--- src/rtl/cpu_core_pkg.sv ---
// Shared types and encodings for cpu_core: FSM states, instruction classes, ALU ops,
// jump conditions and the HALT encoding.
package cpu_core_pkg;

   typedef enum logic [2:0] {
      StFetch,
      StDecode,
      StExec,
      StOpnd,
      StMem,
      StHalt
   } state_e;

   localparam logic [1:0] ClsAlu   = 2'b00;
   localparam logic [1:0] ClsLoad  = 2'b01;
   localparam logic [1:0] ClsStore = 2'b10;
   localparam logic [1:0] ClsJump  = 2'b11;

   typedef enum logic [2:0] {
      AluAdd,
      AluSub,
      AluAnd,
      AluOr,
      AluXor,
      AluMov,
      AluShl,
      AluShr
   } alu_op_e;

   localparam logic [2:0] JmpAlways = 3'b000;
   localparam logic [2:0] JmpZ      = 3'b001;
   localparam logic [2:0] JmpNz     = 3'b010;
   localparam logic [2:0] JmpC      = 3'b011;

   localparam logic [7:0] InstrHalt = 8'h00;

   // Reserved conditions (f[2] set) never report taken.
   function automatic logic jump_taken(input logic [2:0] cond, input logic z, input logic c);
      logic taken;
      case (cond)
         JmpAlways: taken = 1'b1;
         JmpZ:      taken = z;
         JmpNz:     taken = ~z;
         JmpC:      taken = c;
         default:   taken = 1'b0;
      endcase
      return taken;
   endfunction

endpackage

--- src/rtl/cpu_core_alu.sv ---
// Combinational ALU for cpu_core: result = a op b with zero and carry/borrow/shift-out flags.
module cpu_core_alu
   import cpu_core_pkg::*;
#(
   parameter int unsigned DATA_W = 8
) (
   input  alu_op_e           op,
   input  logic [DATA_W-1:0] a,
   input  logic [DATA_W-1:0] b,
   output logic [DATA_W-1:0] result,
   output logic              z,
   output logic              c
);

   logic [DATA_W:0] wide;

   always_comb begin
      wide   = '0;
      result = '0;
      c      = 1'b0;
      unique case (op)
         AluAdd: begin
            wide   = {1'b0, a} + {1'b0, b};
            result = wide[DATA_W-1:0];
            c      = wide[DATA_W];
         end
         AluSub: begin
            // The extended MSB is set exactly when b > a, i.e. a borrow.
            wide   = {1'b0, a} - {1'b0, b};
            result = wide[DATA_W-1:0];
            c      = wide[DATA_W];
         end
         AluAnd: result = a & b;
         AluOr:  result = a | b;
         AluXor: result = a ^ b;
         AluMov: result = b;
         AluShl: begin
            result = {b[DATA_W-2:0], 1'b0};
            c      = b[DATA_W-1];
         end
         AluShr: begin
            result = {1'b0, b[DATA_W-1:1]};
            c      = b[0];
         end
         default: ;
      endcase
      z = (result == '0);
   end

endmodule

--- src/rtl/cpu_core.sv ---
// Multi-cycle CPU core: 8-bit instructions, eight registers (r0 = accumulator), req/ack memory
// port. Define CPU_CORE_TRAP_EN to halt with trap=1 on a reserved jump condition.
module cpu_core
   import cpu_core_pkg::*;
#(
   parameter int unsigned DATA_W = 8,
   parameter int unsigned ADDR_W = 8
) (
   input  logic              clk,
   input  logic              rst,
   output logic              mem_req,
   output logic              mem_we,
   output logic [ADDR_W-1:0] mem_addr,
   output logic [DATA_W-1:0] mem_wdata,
   input  logic [DATA_W-1:0] mem_rdata,
   input  logic              mem_ack,
   output logic [ADDR_W-1:0] pc,
   output logic [DATA_W-1:0] acc,
   output logic              flag_z,
   output logic              flag_c,
   output logic              halted,
   output logic              trap
);

   state_e            state_q, state_d;
   logic [ADDR_W-1:0] pc_q, pc_d, pc_inc;
   logic [7:0]        ir_q, ir_d;
   logic [DATA_W-1:0] regs_q [8];
   logic [DATA_W-1:0] regs_d [8];
   logic              z_q, z_d, c_q, c_d, trap_q, trap_d;
   logic              req_q, req_d, we_q, we_d;
   logic [ADDR_W-1:0] addr_q, addr_d;
   logic [DATA_W-1:0] wdata_q, wdata_d;

   logic [1:0]        cls;
   logic [2:0]        fld_f, fld_s;
   logic              ack, reserved_trap;
   logic [ADDR_W-1:0] opnd_addr;
   logic [DATA_W-1:0] alu_res;
   logic              alu_z, alu_c;

   assign cls       = ir_q[7:6];
   assign fld_f     = ir_q[5:3];
   assign fld_s     = ir_q[2:0];
   assign ack       = req_q & mem_ack;
   assign pc_inc    = pc_q + ADDR_W'(1);
   assign opnd_addr = ADDR_W'(mem_rdata);

`ifdef CPU_CORE_TRAP_EN
   assign reserved_trap = fld_f[2];
`else
   assign reserved_trap = 1'b0;
`endif

   cpu_core_alu #(
      .DATA_W(DATA_W)
   ) u_alu (
      .op    (alu_op_e'(fld_f)),
      .a     (regs_q[0]),
      .b     (regs_q[fld_s]),
      .result(alu_res),
      .z     (alu_z),
      .c     (alu_c)
   );

   always_comb begin
      state_d = state_q;
      pc_d    = pc_q;
      ir_d    = ir_q;
      regs_d  = regs_q;
      z_d     = z_q;
      c_d     = c_q;
      trap_d  = trap_q;
      req_d   = req_q;
      we_d    = we_q;
      addr_d  = addr_q;
      wdata_d = wdata_q;

      unique case (state_q)
         StFetch: begin
            // Only the first fetch after reset arrives here without a request in flight.
            if (!req_q) begin
               req_d  = 1'b1;
               we_d   = 1'b0;
               addr_d = pc_q;
            end else if (mem_ack) begin
               ir_d    = mem_rdata[7:0];
               pc_d    = pc_inc;
               req_d   = 1'b0;
               state_d = StDecode;
            end
         end
         StDecode: begin
            if (ir_q == InstrHalt) begin
               state_d = StHalt;
            end else if (cls == ClsAlu) begin
               state_d = StExec;
            end else begin
               state_d = StOpnd;
               req_d   = 1'b1;
               we_d    = 1'b0;
               addr_d  = pc_q;
            end
         end
         StExec: begin
            regs_d[0] = alu_res;
            z_d       = alu_z;
            c_d       = alu_c;
            state_d   = StFetch;
            req_d     = 1'b1;
            we_d      = 1'b0;
            addr_d    = pc_q;
         end
         StOpnd: begin
            if (ack) begin
               pc_d  = pc_inc;
               req_d = 1'b0;
               we_d  = 1'b0;
               if (cls == ClsJump) begin
                  if (reserved_trap) begin
                     trap_d  = 1'b1;
                     state_d = StHalt;
                  end else begin
                     if (jump_taken(fld_f, z_q, c_q)) begin
                        pc_d = opnd_addr;
                     end
                     state_d = StFetch;
                     req_d   = 1'b1;
                     addr_d  = pc_d;
                  end
               end else begin
                  state_d = StMem;
                  req_d   = 1'b1;
                  we_d    = (cls == ClsStore);
                  addr_d  = opnd_addr;
                  if (cls == ClsStore) begin
                     wdata_d = regs_q[fld_f];
                  end
               end
            end
         end
         StMem: begin
            if (ack) begin
               if (cls == ClsLoad) begin
                  regs_d[fld_f] = mem_rdata;
               end
               state_d = StFetch;
               req_d   = 1'b1;
               we_d    = 1'b0;
               addr_d  = pc_q;
            end
         end
         StHalt: ;
         default: begin
            state_d = StFetch;
            req_d   = 1'b0;
            we_d    = 1'b0;
         end
      endcase
   end

   always_ff @(posedge clk or posedge rst) begin
      if (rst) begin
         state_q <= StFetch;
         pc_q    <= '0;
         ir_q    <= '0;
         z_q     <= 1'b0;
         c_q     <= 1'b0;
         trap_q  <= 1'b0;
         req_q   <= 1'b0;
         we_q    <= 1'b0;
         addr_q  <= '0;
         wdata_q <= '0;
         for (int i = 0; i < 8; i++) begin
            regs_q[i] <= '0;
         end
      end else begin
         state_q <= state_d;
         pc_q    <= pc_d;
         ir_q    <= ir_d;
         z_q     <= z_d;
         c_q     <= c_d;
         trap_q  <= trap_d;
         req_q   <= req_d;
         we_q    <= we_d;
         addr_q  <= addr_d;
         wdata_q <= wdata_d;
         regs_q  <= regs_d;
      end
   end

   assign mem_req   = req_q;
   assign mem_we    = we_q;
   assign mem_addr  = addr_q;
   assign mem_wdata = wdata_q;
   assign pc        = pc_q;
   assign acc       = regs_q[0];
   assign flag_z    = z_q;
   assign flag_c    = c_q;
   assign halted    = (state_q == StHalt);
   assign trap      = trap_q;

endmodule
--- config.mk ---
export PLATFORM = asap7
export DESIGN_NAME = cpu_core
export DESIGN_NICKNAME = d
export VERILOG_FILES = /design/src/rtl/cpu_core_pkg.sv /design/src/rtl/cpu_core_alu.sv /design/src/rtl/cpu_core.sv
export SDC_FILE = /design/constraint.sdc
export NUM_CORES = 1
export LEC_CHECK = 0
export BUFFER_PORTS_ARGS = -buffer_cell BUFx2_ASAP7_75t_R
export CAP_MARGIN = 40
export CORE_MARGIN = 1
export CORE_UTILIZATION = 60
export CORNER = BC
export DETAILED_ROUTE_END_ITERATION = 16
export HOLD_SLACK_MARGIN = 8.0
export PLACE_DENSITY = 0.82
export SLEW_MARGIN = 5
export SYNTH_ARGS = -nofsm -noshare
export SYNTH_HDL_FRONTEND = slang
export SYNTH_SLANG_ARGS = --single-unit
--- constraint.sdc ---
# times in ps, capacitances in fF
create_clock -name clk -period 790 [get_ports clk]
set_clock_uncertainty 5 [all_clocks]
set_input_delay 39.5 -clock clk [delete_from_list [all_inputs] [get_ports clk]]
set_output_delay 39.5 -clock clk [all_outputs]
set_load 10 [all_outputs]
* After elaboration in Yosys (flattened, before gate mapping) *
Index checks and enable logic that the tools add are counted.

storage, ports and cells
  bits in registers = 103
  bits of input ports = 11
  output and inout port bits = 38
  logic and storage cells = 127

cells by class
  add/sub/neg operators = 3
  order comparisons = 3
  equal/unequal tests = 24
  mux-type cells = 52
  bitwise gates (word level) = 9
  reductions and logical operators = 19

operators by type and width
  cell                 count
  $mux 64              2
  $mux 8               16
  $bwmux 64            1
  $pmux 8 s8           1
  $bmux 8 s3           2
  $pmux 8 s5           1
  $pmux 8 s2           2
  $demux 8 s3          1
  $eq 3x3->1 const B   6
  $mux 3               6
  $logic_not 8->1      2
  $ne 2x2->1 const B   8
  $mux 1               15
  $pmux 3 s5           1
  $eq 3x2->1 const B   4
  $reduce_and 4->1     3
  $reduce_and 6->1     2
  $pmux 1 s5           2
  $add 8x8->9          1
  $reduce_and 3->1     3
  $sub 8x8->9          1
  $add 8x1->8 const B  1
  $and 8x8->8          1
  $ge 4x4->1 const B   2
  other kinds (18)     26

* Depth between registers and ports, before layout *
Gate-level depths: netlist (run 1).

  word-level depth = 9
  gate-level depth with buffers = 15
  mapped depth without buffers = 13

* Modules after synthesis *
Synthesis (run 1) repeated with hierarchy kept, for this count alone.

unflattened totals
  cell total of the unflattened synthesis = 939
  area total of the unflattened synthesis = 120.606 sq um

modules (own cells, without submodules)
  module        times used  cells each  area each (sq um)  seq. area each (sq um)
  cpu_core      1           747         99.669             39.045
  cpu_core_alu  1           192         20.937             0.000

* Worst setup path before layout (run 1) *
Ideal clock, no wire load.

  path type = register to register
  start point = register ir_q[2]
  end point = register z_q, in the netlist flag_z
  setup time = 6.0 ps
  arrival = 361.6 ps
  required time = 779.0 ps
  setup slack = 417.5 ps
  cell stages (with the launch flop) = 15
  path buffers = 1
  period minus slack after synthesis = 372.5 ps
  cells stage by stage = DFFASRHQNx1 > INVx1 > BUFx2 > OA211x2 > OR3x2 > AND2x2 > FAx1 > INVx1 > AO21x1 > AO32x1 > AO211x2 > OA211x2 > OA31x2 > OA211x2 > AO32x1

between the ends
  cells in the longest elaborated chain, start to end = 7
  elaborated cells on any way between the ends = 11
  classes of those cells = add/sub: 2; mux: 4; bitwise: 4; reduce/logical: 1

ends and longest elaborated chain
  what                                          RTL line            text
  start: declaration                            cpu_core.sv:27      logic [7:0] ir_q, ir_d;
  start signal: assignment                      cpu_core.sv:180     ir_q <= ir_d;
  $not 3->4 (not written as such) *             cpu_core.sv:60      .b (regs_q[fld_s]),
  $bmux 8 s3 *                                  cpu_core.sv:60
  $mux 8 (not written as such) * (2 in series)  cpu_core.sv:60
  $sub 8x8->9, or another cell as far along     cpu_core_alu.sv:29  wide = {1'b0, a} - {1'b0, b};
  $pmux 8 s8 *                                  cpu_core_alu.sv:21  unique case (op)
  $logic_not 8->1 *                             cpu_core_alu.sv:47  z = (result == '0);
  end signal: assignment                        cpu_core.sv:181     z_q <= z_d;
  end: declaration                              cpu_core.sv:30      logic z_q, z_d, c_q, c_d, trap_q, trap_d;

Every way passes the cells marked *; elsewhere a longest branch is shown, timed or not. The select of a mux whose other input is x is not followed.
A chain may end at the register's enable or synchronous reset.

* Final worst setup path (run 1) *
  start point = register ir_q[0]
  end point = register z_q, in the netlist flag_z

The elaborated chain is that of the path after synthesis.

==> impl_results.md, run 1 <==
* WL final at 2810 µm
* CTS H-tree depth at 3
* Die width at 16.0 µm
* CTS tree: done
* DIE HEIGHT at 16.0 µm
* Commonest non-fill, non-tap cell in the layout: NAND2x1
* CP top delay family: compound AO/OA/AOI/OAI gates
* Antenna diodes at 0
* Largest stage delay, worst path at 83 ps
* Crit path top cell by count: OA211x2
* Worst-Skew Late Latency at 53 ps
* Row count at 51
* Crit Path Category: flop to flop
* Global Route Usage Sum at 0.134
* Final instance area at 124 µm²
* Synthesized flop and latch total at 103
* First-pass GRT wire length at 4240 µm
* CP endpoint kind: flop
* Die area at 255 µm²
* Placed cell area at 122 µm²
* Core area at 191 µm²
* Critical path required time at 834 ps
* Post-CTS sizing at 0
* Final non-filler cell total at 1102
* Register area share after synthesis at 0.334
* Synth Area per Inst at 0.128 µm²
* CP max stage cell: DFFASRHQNx1
* Layout fillers at 1022
* Final nets at 1008
* Critical path peak fanout at 28
* Gr ovfl total at 0
* CTS Buf Count at 9
* Switching share of total power at 0.485
* WP data arrival at 502 ps
* CTS Root Cell: BUFx4
* Pwr/cell area at 13500 mW/mm²
* Share of cells above drive strength 1 at 0.320
* Wire length per cell at 2.55 µm
* Gate power share at 0.692
* Post-Syn Area at 117 µm²
* Fin crit share at 0.579
* Initial DRC Count at 270
* Setup Total Neg Slack at 0 ps
* Antenna viol nets, final at 0
* Final setup viols at 0
* Max_cap viols at 0
* Area grow syn2layout at 6.33%
* Startpoint class of the critical path: flop
* Ys async rst share at 1.00
* Final HPWL DP at 2020 µm
* Critical path buffer and inverter count at 3
* Top Ports at 49
* Synth unique cells at 47
* Main flop type after synthesis: DFFASRHQNx1
* Gp weighted congestion at 0.628
* Clock Power Share at 0.066
* Total placed cells including tap cells at 1085
* Max IR drop VDD at 0.00338 V
* Slew @ Worst Pin at 163 ps
* Most frequent cells in the layout: NAND2x1 (123), OA21x2 (104), DFFASRHQNx1 (103), TIEHIx1 (103), INVx1 (86)
* Slew margin rel. at 0.491
* Max clock buf depth at 2
* Leakage power at 69.2 nW
* Largest net degree at the start of global routing at 50
* Status: finished clean
* Clock Sinks at 103
* Synth Instances at 910
* Residual DRC at 0
* CP cell instances: BUFx12f > BUFx3 > NAND2x1 > OA211x2 > OR3x1 > AND3x1 > FAx1 > INVx1 > AO21x1 > AO32x1 > AO211x2 > OA211x2 > OA31x2 > OA211x2 > AO32x1
* Port Buffer Count at 47
* Vias at 9268
* Vias per cell at 8.41
* RSZ-0062 raised after global routing: false
* Final Hold Viols at 0
* Initial Utilization at 0.612
* Int Pwr at 863 µW
* Clock transition at path regs at 24 ps
* Final Slew Violations at 0
* NetSw at 814 µW
* Vias in the first global route at 7834
* Share of power burned in registers at 0.242
* Initial DRT Pass Iterations at 4
* Synth Warn # at 1
* HP Class: input port to async pin
* F_max at 2180 MHz
* Final worst path period need at 458 ps
cells in the mapped netlist (11+ instances only):
| cell type | number | area, µm² |
|---|---|---|
| NAND2x1 | 123 | 10.8 |
| OA21x2 | 104 | 10.6 |
| DFFASRHQNx1 | 103 | 39.0 |
| INVx1 | 87 | 3.81 |
| BUFx2 | 75 | 5.47 |
| AO21x1 | 63 | 5.51 |
| OA211x2 | 48 | 5.60 |
| AND3x1 | 41 | 3.59 |
| AND2x2 | 31 | 2.71 |
| OR3x1 | 31 | 2.71 |
| NOR2x1 | 19 | 1.66 |
| OR2x2 | 18 | 1.57 |
| OAI22x1 | 17 | 2.48 |
| AO221x1 | 16 | 2.33 |
| AO32x1 | 15 | 1.75 |
| OAI21x1 | 14 | 1.63 |
| MAJx2 | 11 | 1.44 |
final cells by class:
cell class | instances | area [µm²] | share of cell area
clock buffer | 11 | 1.17 | 0.00939
clock inverter | 5 | 0.685 | 0.00552
inverter | 87 | 3.82 | 0.0307
multi-input combinational | 638 | 67.8 | 0.545
sequential | 103 | 39.0 | 0.314
tap | 102 | 2.97 | 0.0239
tie | 104 | 4.55 | 0.0366
timing repair buffer | 52 | 4.26 | 0.0343
power by group through the flow:
| stage | Sequential, mW | Combinational (mW) | Clock (mW) |
|---|---|---|---|
| 4_1_cts | 0.402 | 1.15 | 0.111 |
| 5_1_grt | 0.409 | 1.19 | 0.117 |
| 6_report | 0.405 | 1.16 | 0.111 |
| 2_1_floorplan | 0.355 | 1.10 | 0 |
| 3_5_place_dp | 0.408 | 1.14 | 0 |
| 3_3_place_gp | 0.413 | 1.13 | 0 |
worst paths after layout:
kind	start	end	slack, ps	cells past startpoint
max in group asynchronous	rst	acc[7]$_DFFE_PP0P_	659	4
worst min-delay path	rst	regs_q[5]$_DFFE_PP0P_	5	2
worst max-delay path	ir_q[0]$_DFFE_PP0P_	flag_z$_DFFE_PP0P_	332	15
min in group clk	mem_rdata[5]	regs_q[37]$_DFFE_PP0P_	11	2
worst min register to register	mem_addr[0]$_DFFE_PP0P_	mem_addr[0]$_DFFE_PP0P_	35	1
worst max register to register	ir_q[0]$_DFFE_PP0P_	flag_z$_DFFE_PP0P_	332	15
through the flow:
step           hold WS, ps  setup WS [ps]  total power [mW]  utilization
2_1_floorplan         32.3            417              1.45            -
3_3_place_gp          34.0            313              1.54        0.637
3_5_place_dp          34.3            346              1.55        0.640
4_1_cts               8.95            344              1.66        0.650
5_1_grt               8.60            327              1.72        0.650
6_report              4.80            332              1.68        0.650
worst register-to-register path, stage by stage, from the launching register on:
cell	delay, ps
DFFASRHQNx1	83
BUFx12f	28
BUFx3	45
NAND2x1	13
OA211x2	28
OR3x1	33
AND3x1	21
FAx1	20
INVx1	20
AO21x1	22
AO32x1	26
AO211x2	18
OA211x2	28
OA31x2	17
OA211x2	25
AO32x1	23
flip-flops by register name (all words and copies together) (netlist names), 3 cells and up:
| name | count |
|---|---|
| ir_q | 8 |
| pc | 8 |
| state_q | 3 |
| regs_q | 56 |
| mem_addr | 8 |
| mem_wdata | 8 |
| acc | 8 |
per-layer routing:
layer | wire [µm] | track usage | share of wire
M3 | 1340 | 0.258 | 0.48
M4 | 432 | 0.0300 | 0.15
M2 | 939 | 0.333 | 0.33
M7 | 0 | 0 | 0
M5 | 95 | 0.0344 | 0.034
M6 | 1 | 0 | 0.00036
logic make-up (layout without fill, tap and decap cells):
family          count (synthesis)  count (layout)  share of synthesized area
compound gates                321             321                      0.322
simple gates                  295             295                      0.230
buf+inv                       167             155                     0.0853
fa+ha+maj                      13              13                     0.0158
xor+xnor                        9               9                     0.0124
flops                         103             103                      0.334
other cells                     2             104                   0.000749
repair_timing:
| item | 4_1_cts | 5_1_grt |
|---|---|---|
| hold buffers | 0 | 1 |
| endpoints found under the hold margin | 0 | 1 |
| setup endpoints to repair | 0 | 0 |
| setup buffers | 0 | 0 |
Note: power is estimated with default switching activity, not from simulation.
==> run 2: changes to the inputs <==
- ABC_AREA: unset -> 1
- clock period: 790 -> 470 ps (I/O delays scaled with it)
==> run 2 against run 1 <==
Non-clock buffer count up 31. Die area up 4.8%. Final cell count up 15%. Power up 68%. Synthesized area rose by 5.5%. Worst hold slack better by 4.9 ps. Cell area rose by 7.5%. First-iteration DRC count fell by 31%. Flip-flop and latch count unchanged. Clock power increased by 82%. Fmax up 15%. Setup slack got worse by 260 ps. Critical endpoint unchanged. Largest cell class unchanged.
==> impl_results.md, run 2 <==
* Status: finished clean (unchanged)
* Vias in the first global route at 8635 (was 7834)
* Final non-filler cell total at 1266 (was 1102)
* Largest net degree at the start of global routing at 40 (was 50)
* Fin crit share at 0.847 (was 0.579)
* Initial DRC Count at 185 (was 270)
* Final setup viols at 0 (unchanged)
* Initial DRT Pass Iterations at 4 (unchanged)
* Global Route Usage Sum at 0.137 (was 0.134)
* Register area share after synthesis at 0.317 (was 0.334)
* Worst hold slack at 9.71 ps (was 4.80 ps)
* Max IR drop VDD at 0.00628 V (was 0.00338 V)
* Final Total Pwr at 2.81 mW (was 1.68 mW)
* Worst r2r path cells at 20 (was 15)
* Leakage power at 68.4 nW (was 69.2 nW)
* R2r startpoint: ir_q[0]$_DFFE_PP0P_ (unchanged)
* Row count at 52 (was 51)
* Crit Path Category: flop to flop (unchanged)
* M2 WL at 927 µm (was 939 µm)
* Final Slew Violations at 0 (unchanged)
* Wire length per cell at 2.36 µm (was 2.55 µm)
* Port Buffer Count at 47 (unchanged)
* Dominant cells by area after synthesis: DFFASRHQNx1 (32%), NOR2x1 (8.7%), AO21x1 (8.4%) (was DFFASRHQNx1 (33%), NAND2x1 (9.2%), OA21x2 (9.1%))
* F_max at 2510 MHz (was 2180 MHz)
* Synthesized flop and latch total at 103 (unchanged)
* Reg with most FFs: regs_q (unchanged)
* Total placed cells including tap cells at 1223 (was 1085)
* Critical path required time at 507 ps (was 834 ps)
* Top Ports at 49 (unchanged)
* Synth area leader: DFFASRHQNx1 (unchanged)
* Critical path peak fanout at 24 (was 28)
* Post-Syn Area at 123 µm² (was 117 µm²)
* Worst reg2reg setup slack at 72 ps (was 332 ps)
* Post-CTS Setup Inserts at 0 (unchanged)
* Layout fillers at 1136 (was 1022)
* Setup Total Neg Slack at 0 ps (unchanged)
* Yosys top cell area share at 0.317 (was 0.334)
* Slew @ Worst Pin at 131 ps (was 163 ps)
* Core area at 201 µm² (was 191 µm²)
* Final worst slack at 72.1 ps (was 332 ps)
* Post-layout util at 0.665 (was 0.650)
* Residual DRC at 0 (unchanged)
* CTS Root Cell: BUFx4 (unchanged)
* Gp weighted congestion at 0.615 (was 0.628)
* Vias at 9764 (was 9268)
* Max_cap viols at 0 (unchanged)
* Vias per cell at 7.71 (was 8.41)
* HP Class: input port to flop (was input port to async pin)
* Startpoint class of the critical path: flop (unchanged)
* Worst hold path cell count at 4
* Ys async rst share at 1.00 (unchanged)
* Clock transition at path regs at 23 ps (was 24 ps)
* Slew margin rel. at 0.592 (was 0.491)
* Final HPWL DP at 2170 µm (was 2020 µm)
* Synth Instances at 1018 (was 910)
* Pwr/cell area at 21100 mW/mm² (was 13500 mW/mm²)
* Commonest non-fill, non-tap cell in the layout: INVx1 (was NAND2x1)
* Most frequent cell after synthesis: INVx1 (was NAND2x1)
* Final nets at 1170 (was 1008)
* Post-synth top cells: INVx1 (175), NOR2x1 (123), AO21x1 (118) (was NAND2x1 (123), OA21x2 (104), DFFASRHQNx1 (103))
* Hold Crit Endpoint: acc[1]$_DFFE_PP0P_
* WL final at 2990 µm (was 2810 µm)
* Area grow syn2layout at 8.26% (was 6.33%)
* Most frequent cells in the layout: INVx1 (174), NOR2x1 (123), AO21x1 (118) (was NAND2x1 (123), OA21x2 (104), DFFASRHQNx1 (103), TIEHIx1 (103), INVx1 (86))
* First-pass GRT wire length at 4550 µm (was 4240 µm)
* Max FFs per register at 56 (unchanged)
* Synth unique cells at 47 (unchanged)
* WP data arrival at 435 ps (was 502 ps)
* Final instance area at 134 µm² (was 124 µm²)
* CP endpoint kind: flop (unchanged)
* Die width at 16.3 µm (was 16.0 µm)
* Final Hold Viols at 0 (unchanged)
* Antenna diodes at 0 (unchanged)
* Worst-Skew Late Latency at 53 ps (about the same)
* Die area at 267 µm² (was 255 µm²)
* CTS Buf Count at 9 (unchanged)
* RSZ-0062 raised after global routing: false (unchanged)
* DIE HEIGHT at 16.3 µm (was 16.0 µm)
* Reg2Reg Capture Point: flag_z$_DFFE_PP0P_ (unchanged)
* Final worst path period need at 398 ps (was 458 ps)
* Share of cells above drive strength 1 at 0.171 (was 0.320)
* Main flop type after synthesis: DFFASRHQNx1 (unchanged)
* CTS H-tree depth at 3 (unchanged)
* CTS tree: done (unchanged)
* Placed cell area at 130 µm² (was 122 µm²)
* Hold Crit Start: mem_rdata[1]
* Antenna viol nets, final at 0 (unchanged)
* Place WS at 82.3 ps (was 346 ps)
* Gr ovfl total at 0 (unchanged)
* Initial Utilization at 0.614 (was 0.612)
* M4 WL post-DR at 464 µm (was 432 µm)
* Clock Sinks at 103 (unchanged)
* M3 WL at 1540 µm (was 1340 µm)
* Synth Warn # at 1 (unchanged)
* Synth Area per Inst at 0.121 µm² (was 0.128 µm²)
* Max clock buf depth at 2 (unchanged)
[run 2: cell count changes after synthesis, sizes merged, moves of 34 or more]
| cell | change |
|---|---|
| OAI21 | +54 |
| AOI21 | +59 |
| OA21 | -91 |
| NOR2 | +112 |
| OR3 | -34 |
| INV | +97 |
| OA211 | -37 |
| AO21 | +55 |
[run 2: critical path, cell delays in order, from the launching register on]
cell         delay (ps)
DFFASRHQNx1          60
BUFx3                40
NOR2x1               27
INVx1                18
AOI21x1              11
NAND2x1              19
NAND2x1              13
INVx1                20
FAx1                 42
INVx1                11
AOI22x1              13
OAI21x1              12
NOR2x1               10
NAND2x1               8
NOR2x1               11
NAND2x1               8
NOR2x1               10
NAND2x1               8
NOR2x1               11
NAND3x1               9
OAI21x1              10
[run 2: power by group]
part	switching, mW	total, mW	internal (mW)
clock	0.117	0.202	0.0846
sequential	0.119	0.547	0.428
combinational	1.36	2.06	0.707
total	1.59	2.81	1.22
[run 2: final cells by class]
class,instances,area (µm²),area share
Tap cell,104,3.03,0.0227
Inverter,184,8.28,0.0620
Clock inverter,3,0.481,0.00360
Clock buffer,13,1.53,0.0115
Sequential cell,103,39.0,0.292
Multi-Input combinational cell,672,70.1,0.525
Timing Repair Buffer,83,6.47,0.0485
Tie cell,104,4.55,0.0341
[run 2: worst max path at each step]
stage                     depth (start not counted)  slack (ps)            endpoint           startpoint
after detailed placement                         20          82  flag_z$_DFFE_PP0P_  ir_q[0]$_DFFE_PP0P_
after CTS                                        20          79  flag_z$_DFFE_PP0P_  ir_q[0]$_DFFE_PP0P_
after floorplan                                  22         129  flag_z$_DFFE_PP0P_  ir_q[0]$_DFFE_PP0P_
after global placement                           20          87  flag_z$_DFFE_PP0P_  ir_q[0]$_DFFE_PP0P_
after global routing                             19          58  flag_z$_DFFE_PP0P_  ir_q[0]$_DFFE_PP0P_
final                                            20          72  flag_z$_DFFE_PP0P_  ir_q[0]$_DFFE_PP0P_
[run 2: layer usage]
metal	GRT usage	vias to the layer above
M5	0.0194	2
M4	0.0387	78
M1	-	3511
M3	0.292	863
M2	0.313	5310
M7	0	-
M6	0	0
[run 2: what timing repair did]
item                                   CTS  global route
resized for setup                        0             0
endpoints found under the hold margin   51             3
hold buffers                            24             3
[run 2: kinds of logic (layout without fill, tap and decap cells)]
logic type                 Yosys count  in the layout  share of synthesized area
AOI/OAI and AO/OA                  347            347                      0.314
xor gates and xnor gates            11             11                     0.0144
and+or+nand+nor                    310            310                      0.235
buffers and inverters              241            283                      0.114
adders and majority gates            4              4                    0.00544
DFF                                103            103                      0.317
other                                2            104                   0.000709
==> run 3: changes to the inputs <==
- clock period: 470 -> 395 ps (I/O delays scaled with it)
==> run 3 against run 2 <==
Worst hold slack got worse by 1.7 ps. Flip-flop and latch count unchanged. Sequential share of layout area shrank 0.25 points. Clock power rose by 12%. First-iteration DRC count up 9.2%. Via count fell by 1.0%. Non-clock buffer count increased by 15. Final cell count rose by 1.2%. Wire length fell by 0.57%. Utilization is 0.57 points higher. Setup slack lost 39 ps. Critical endpoint unchanged. Largest power group unchanged.
==> impl_results.md, run 3 (synthesized netlist as in run 2, its figures left out) <==
* CTS tree: done (unchanged)
* R2r startpoint: ir_q[0]$_DFFE_PP0P_ (unchanged)
* Fin crit share at 0.915 (was 0.847)
* Int Pwr at 1.45 mW (was 1.22 mW)
* Startpoint class of the critical path: flop (unchanged)
* Switching share of total power at 0.570 (was 0.567)
* Clock Sinks at 103 (unchanged)
* Max clock buf depth at 2 (unchanged)
* CTS Buf Count at 9 (unchanged)
* DIE HEIGHT at 16.3 µm (unchanged)
* Crit Path Category: flop to flop (unchanged)
* NetSw at 1.92 mW (was 1.59 mW)
* Share of cells above drive strength 1 at 0.182 (was 0.171)
* HP Class: input port to async pin (was input port to flop)
* Max FFs per register at 56 (unchanged)
* Gr ovfl total at 0 (unchanged)
* Post-layout util at 0.670 (was 0.665)
* Critical path required time at 440 ps (was 507 ps)
* F_max at 2770 MHz (was 2510 MHz)
* Max_cap viols at 0 (unchanged)
* Final instance area at 135 µm² (was 134 µm²)
* GRT busiest layer: M2 (unchanged)
* Critical path peak fanout at 20 (was 24)
* Vias in the first global route at 8810 (was 8635)
* Clock Power Share at 0.068 (was 0.072)
* Placed cell area at 130 µm² (about the same)
* CTS H-tree depth at 3 (unchanged)
* Setup Total Neg Slack at 0 ps (unchanged)
* CTS Root Cell: BUFx4 (unchanged)
* Worst reg2reg setup slack at 33 ps (was 72 ps)
* WL final at 2980 µm (was 2990 µm)
* First-pass GRT wire length at 4540 µm (was 4550 µm)
* Share of power burned in registers at 0.192 (was 0.194)
* Die width at 16.3 µm (unchanged)
* Final Slew Violations at 0 (unchanged)
* Place WS at 38.1 ps (was 82.3 ps)
* Clock transition at path regs at 28 ps (was 23 ps)
* Most frequent cells in the layout: INVx1 (174), NOR2x1 (123), AO21x1 (118) (unchanged)
* Final HPWL DP at 2210 µm (was 2170 µm)
* Core area at 201 µm² (unchanged)
* Die area at 267 µm² (unchanged)
* M4 usage at 0.0311 (was 0.0387)
* Reg2Reg Capture Point: flag_z$_DFFE_PP0P_ (unchanged)
* Status: finished clean (unchanged)
* M3 WL at 1560 µm (was 1540 µm)
* Worst-Skew Late Latency at 53 ps (about the same)
* Pwr/cell area at 25000 mW/mm² (was 21100 mW/mm²)
* Vias at 9666 (was 9764)
* Final worst path period need at 362 ps (was 398 ps)
* Residual DRC at 0 (unchanged)
* Slew @ Worst Pin at 206 ps (was 131 ps)
* Final non-filler cell total at 1281 (was 1266)
* Max IR drop VDD at 0.00674 V (was 0.00628 V)
* Leakage power at 69.3 nW (was 68.4 nW)
* WP data arrival at 407 ps (was 435 ps)
* Reg with most FFs: regs_q (unchanged)
* Initial Utilization at 0.614 (unchanged)
* Final Total Pwr at 3.36 mW (was 2.81 mW)
* Final Hold Viols at 0 (unchanged)
* Worst hold slack at 8.02 ps (was 9.71 ps)
* Global Route Usage Sum at 0.136 (was 0.137)
* Area grow syn2layout at 9.20% (was 8.26%)
* Initial DRC Count at 202 (was 185)
* Worst r2r path cells at 20 (unchanged)
* Vias per cell at 7.55 (was 7.71)
* Final setup viols at 0 (unchanged)
* Row count at 52 (unchanged)
* Gate power share at 0.740 (was 0.734)
* Total placed cells including tap cells at 1231 (was 1223)
* Post-CTS sizing at 0 (unchanged)
* M2 WL at 937 µm (was 927 µm)
* M4 WL post-DR at 435 µm (was 464 µm)
* CP endpoint kind: flop (unchanged)
* Largest net degree at the start of global routing at 92 (was 40)
* Commonest non-fill, non-tap cell in the layout: INVx1 (unchanged)
* RSZ-0062 raised after global routing: false (unchanged)
* Antenna diodes at 0 (unchanged)
* Setup crit start: ir_q[0]$_DFFE_PP0P_ (unchanged)
* Final worst slack at 33.4 ps (was 72.1 ps)
* M3 GRT Util at 0.298 (was 0.292)
* Antenna viol nets, final at 0 (unchanged)
* Top Ports at 49 (unchanged)
* Initial DRT Pass Iterations at 4 (unchanged)
* M2 Use GR at 0.307 (was 0.313)
* Slew margin rel. at 0.356 (was 0.592)
* Critical Path End: flag_z$_DFFE_PP0P_ (unchanged)
* Port Buffer Count at 47 (unchanged)
* Wire length per cell at 2.32 µm (was 2.36 µm)
* Final nets at 1185 (was 1170)
* Gp weighted congestion at 0.633 (was 0.615)
run 3: cell types whose count changed in the layout (fill, tap and decap cells not counted), sizes merged:
cell,delta
CKINVDC,+1
INV,+3
BUF,+11
run 3: how the worst min path moves through the flow:
stage,to,cells after the start
4_1_cts,ir_q[3]$_DFFE_PP0P_,5
2_1_floorplan,acc[5]$_DFFE_PP0P_,2
3_5_place_dp,state_q[1]$_DFFE_PP0P_,2
6_report,mem_req$_DFFE_PP0P_,6
3_3_place_gp,state_q[2]$_DFFE_PP0P_,2
5_1_grt,mem_req$_DFFE_PP0P_,6
run 3: critical path: stages (launching register included):
cell         delay (ps)
DFFASRHQNx1          46
BUFx6f               22
BUFx3                35
NOR2x1               18
OAI21x1              14
AOI21x1              14
OAI21x1              20
INVx2                11
FAx1                 39
INVx1                13
AOI22x1              11
OAI21x1               9
NOR2x1               12
NAND2x1              10
NOR2x1               11
NAND2x1              10
NOR2x1               12
NAND2x1              12
NOR2x1               10
NAND3x1              11
OAI21x1               8
run 3: routing by layer:
layer / vias up / part of all wire
M1: 3540 / -
M2: 5243 / 0.31
M3: 828 / 0.52
M4: 53 / 0.15
M5: 2 / 0.014
M6: 0 / 0.00067
M7: - / 0
run 3: final cells by class:
class,count,area [µm²]
Clock buffer,9,0.919
Clock inverter,7,1.09
Tie cell,104,4.55
Inverter,184,8.28
Timing Repair Buffer,98,7.63
Multi-Input combinational cell,672,70.1
Sequential cell,103,39.0
Tap cell,104,3.03
Fill cell,1101,66.2
run 3: power by group through the flow:
stage	Sequential [mW]	Combinational (mW)	Clock, mW
floorplan	0.615	2.27	0
global placement	0.655	2.42	0
detailed placement	0.657	2.44	0
CTS	0.646	2.47	0.227
global route	0.655	2.57	0.237
finish	0.647	2.49	0.227
run 3: timing repair:
item,CTS,global route
setup buffers,0,0
hold buffers,34,0
endpoints found under the hold margin,38,0
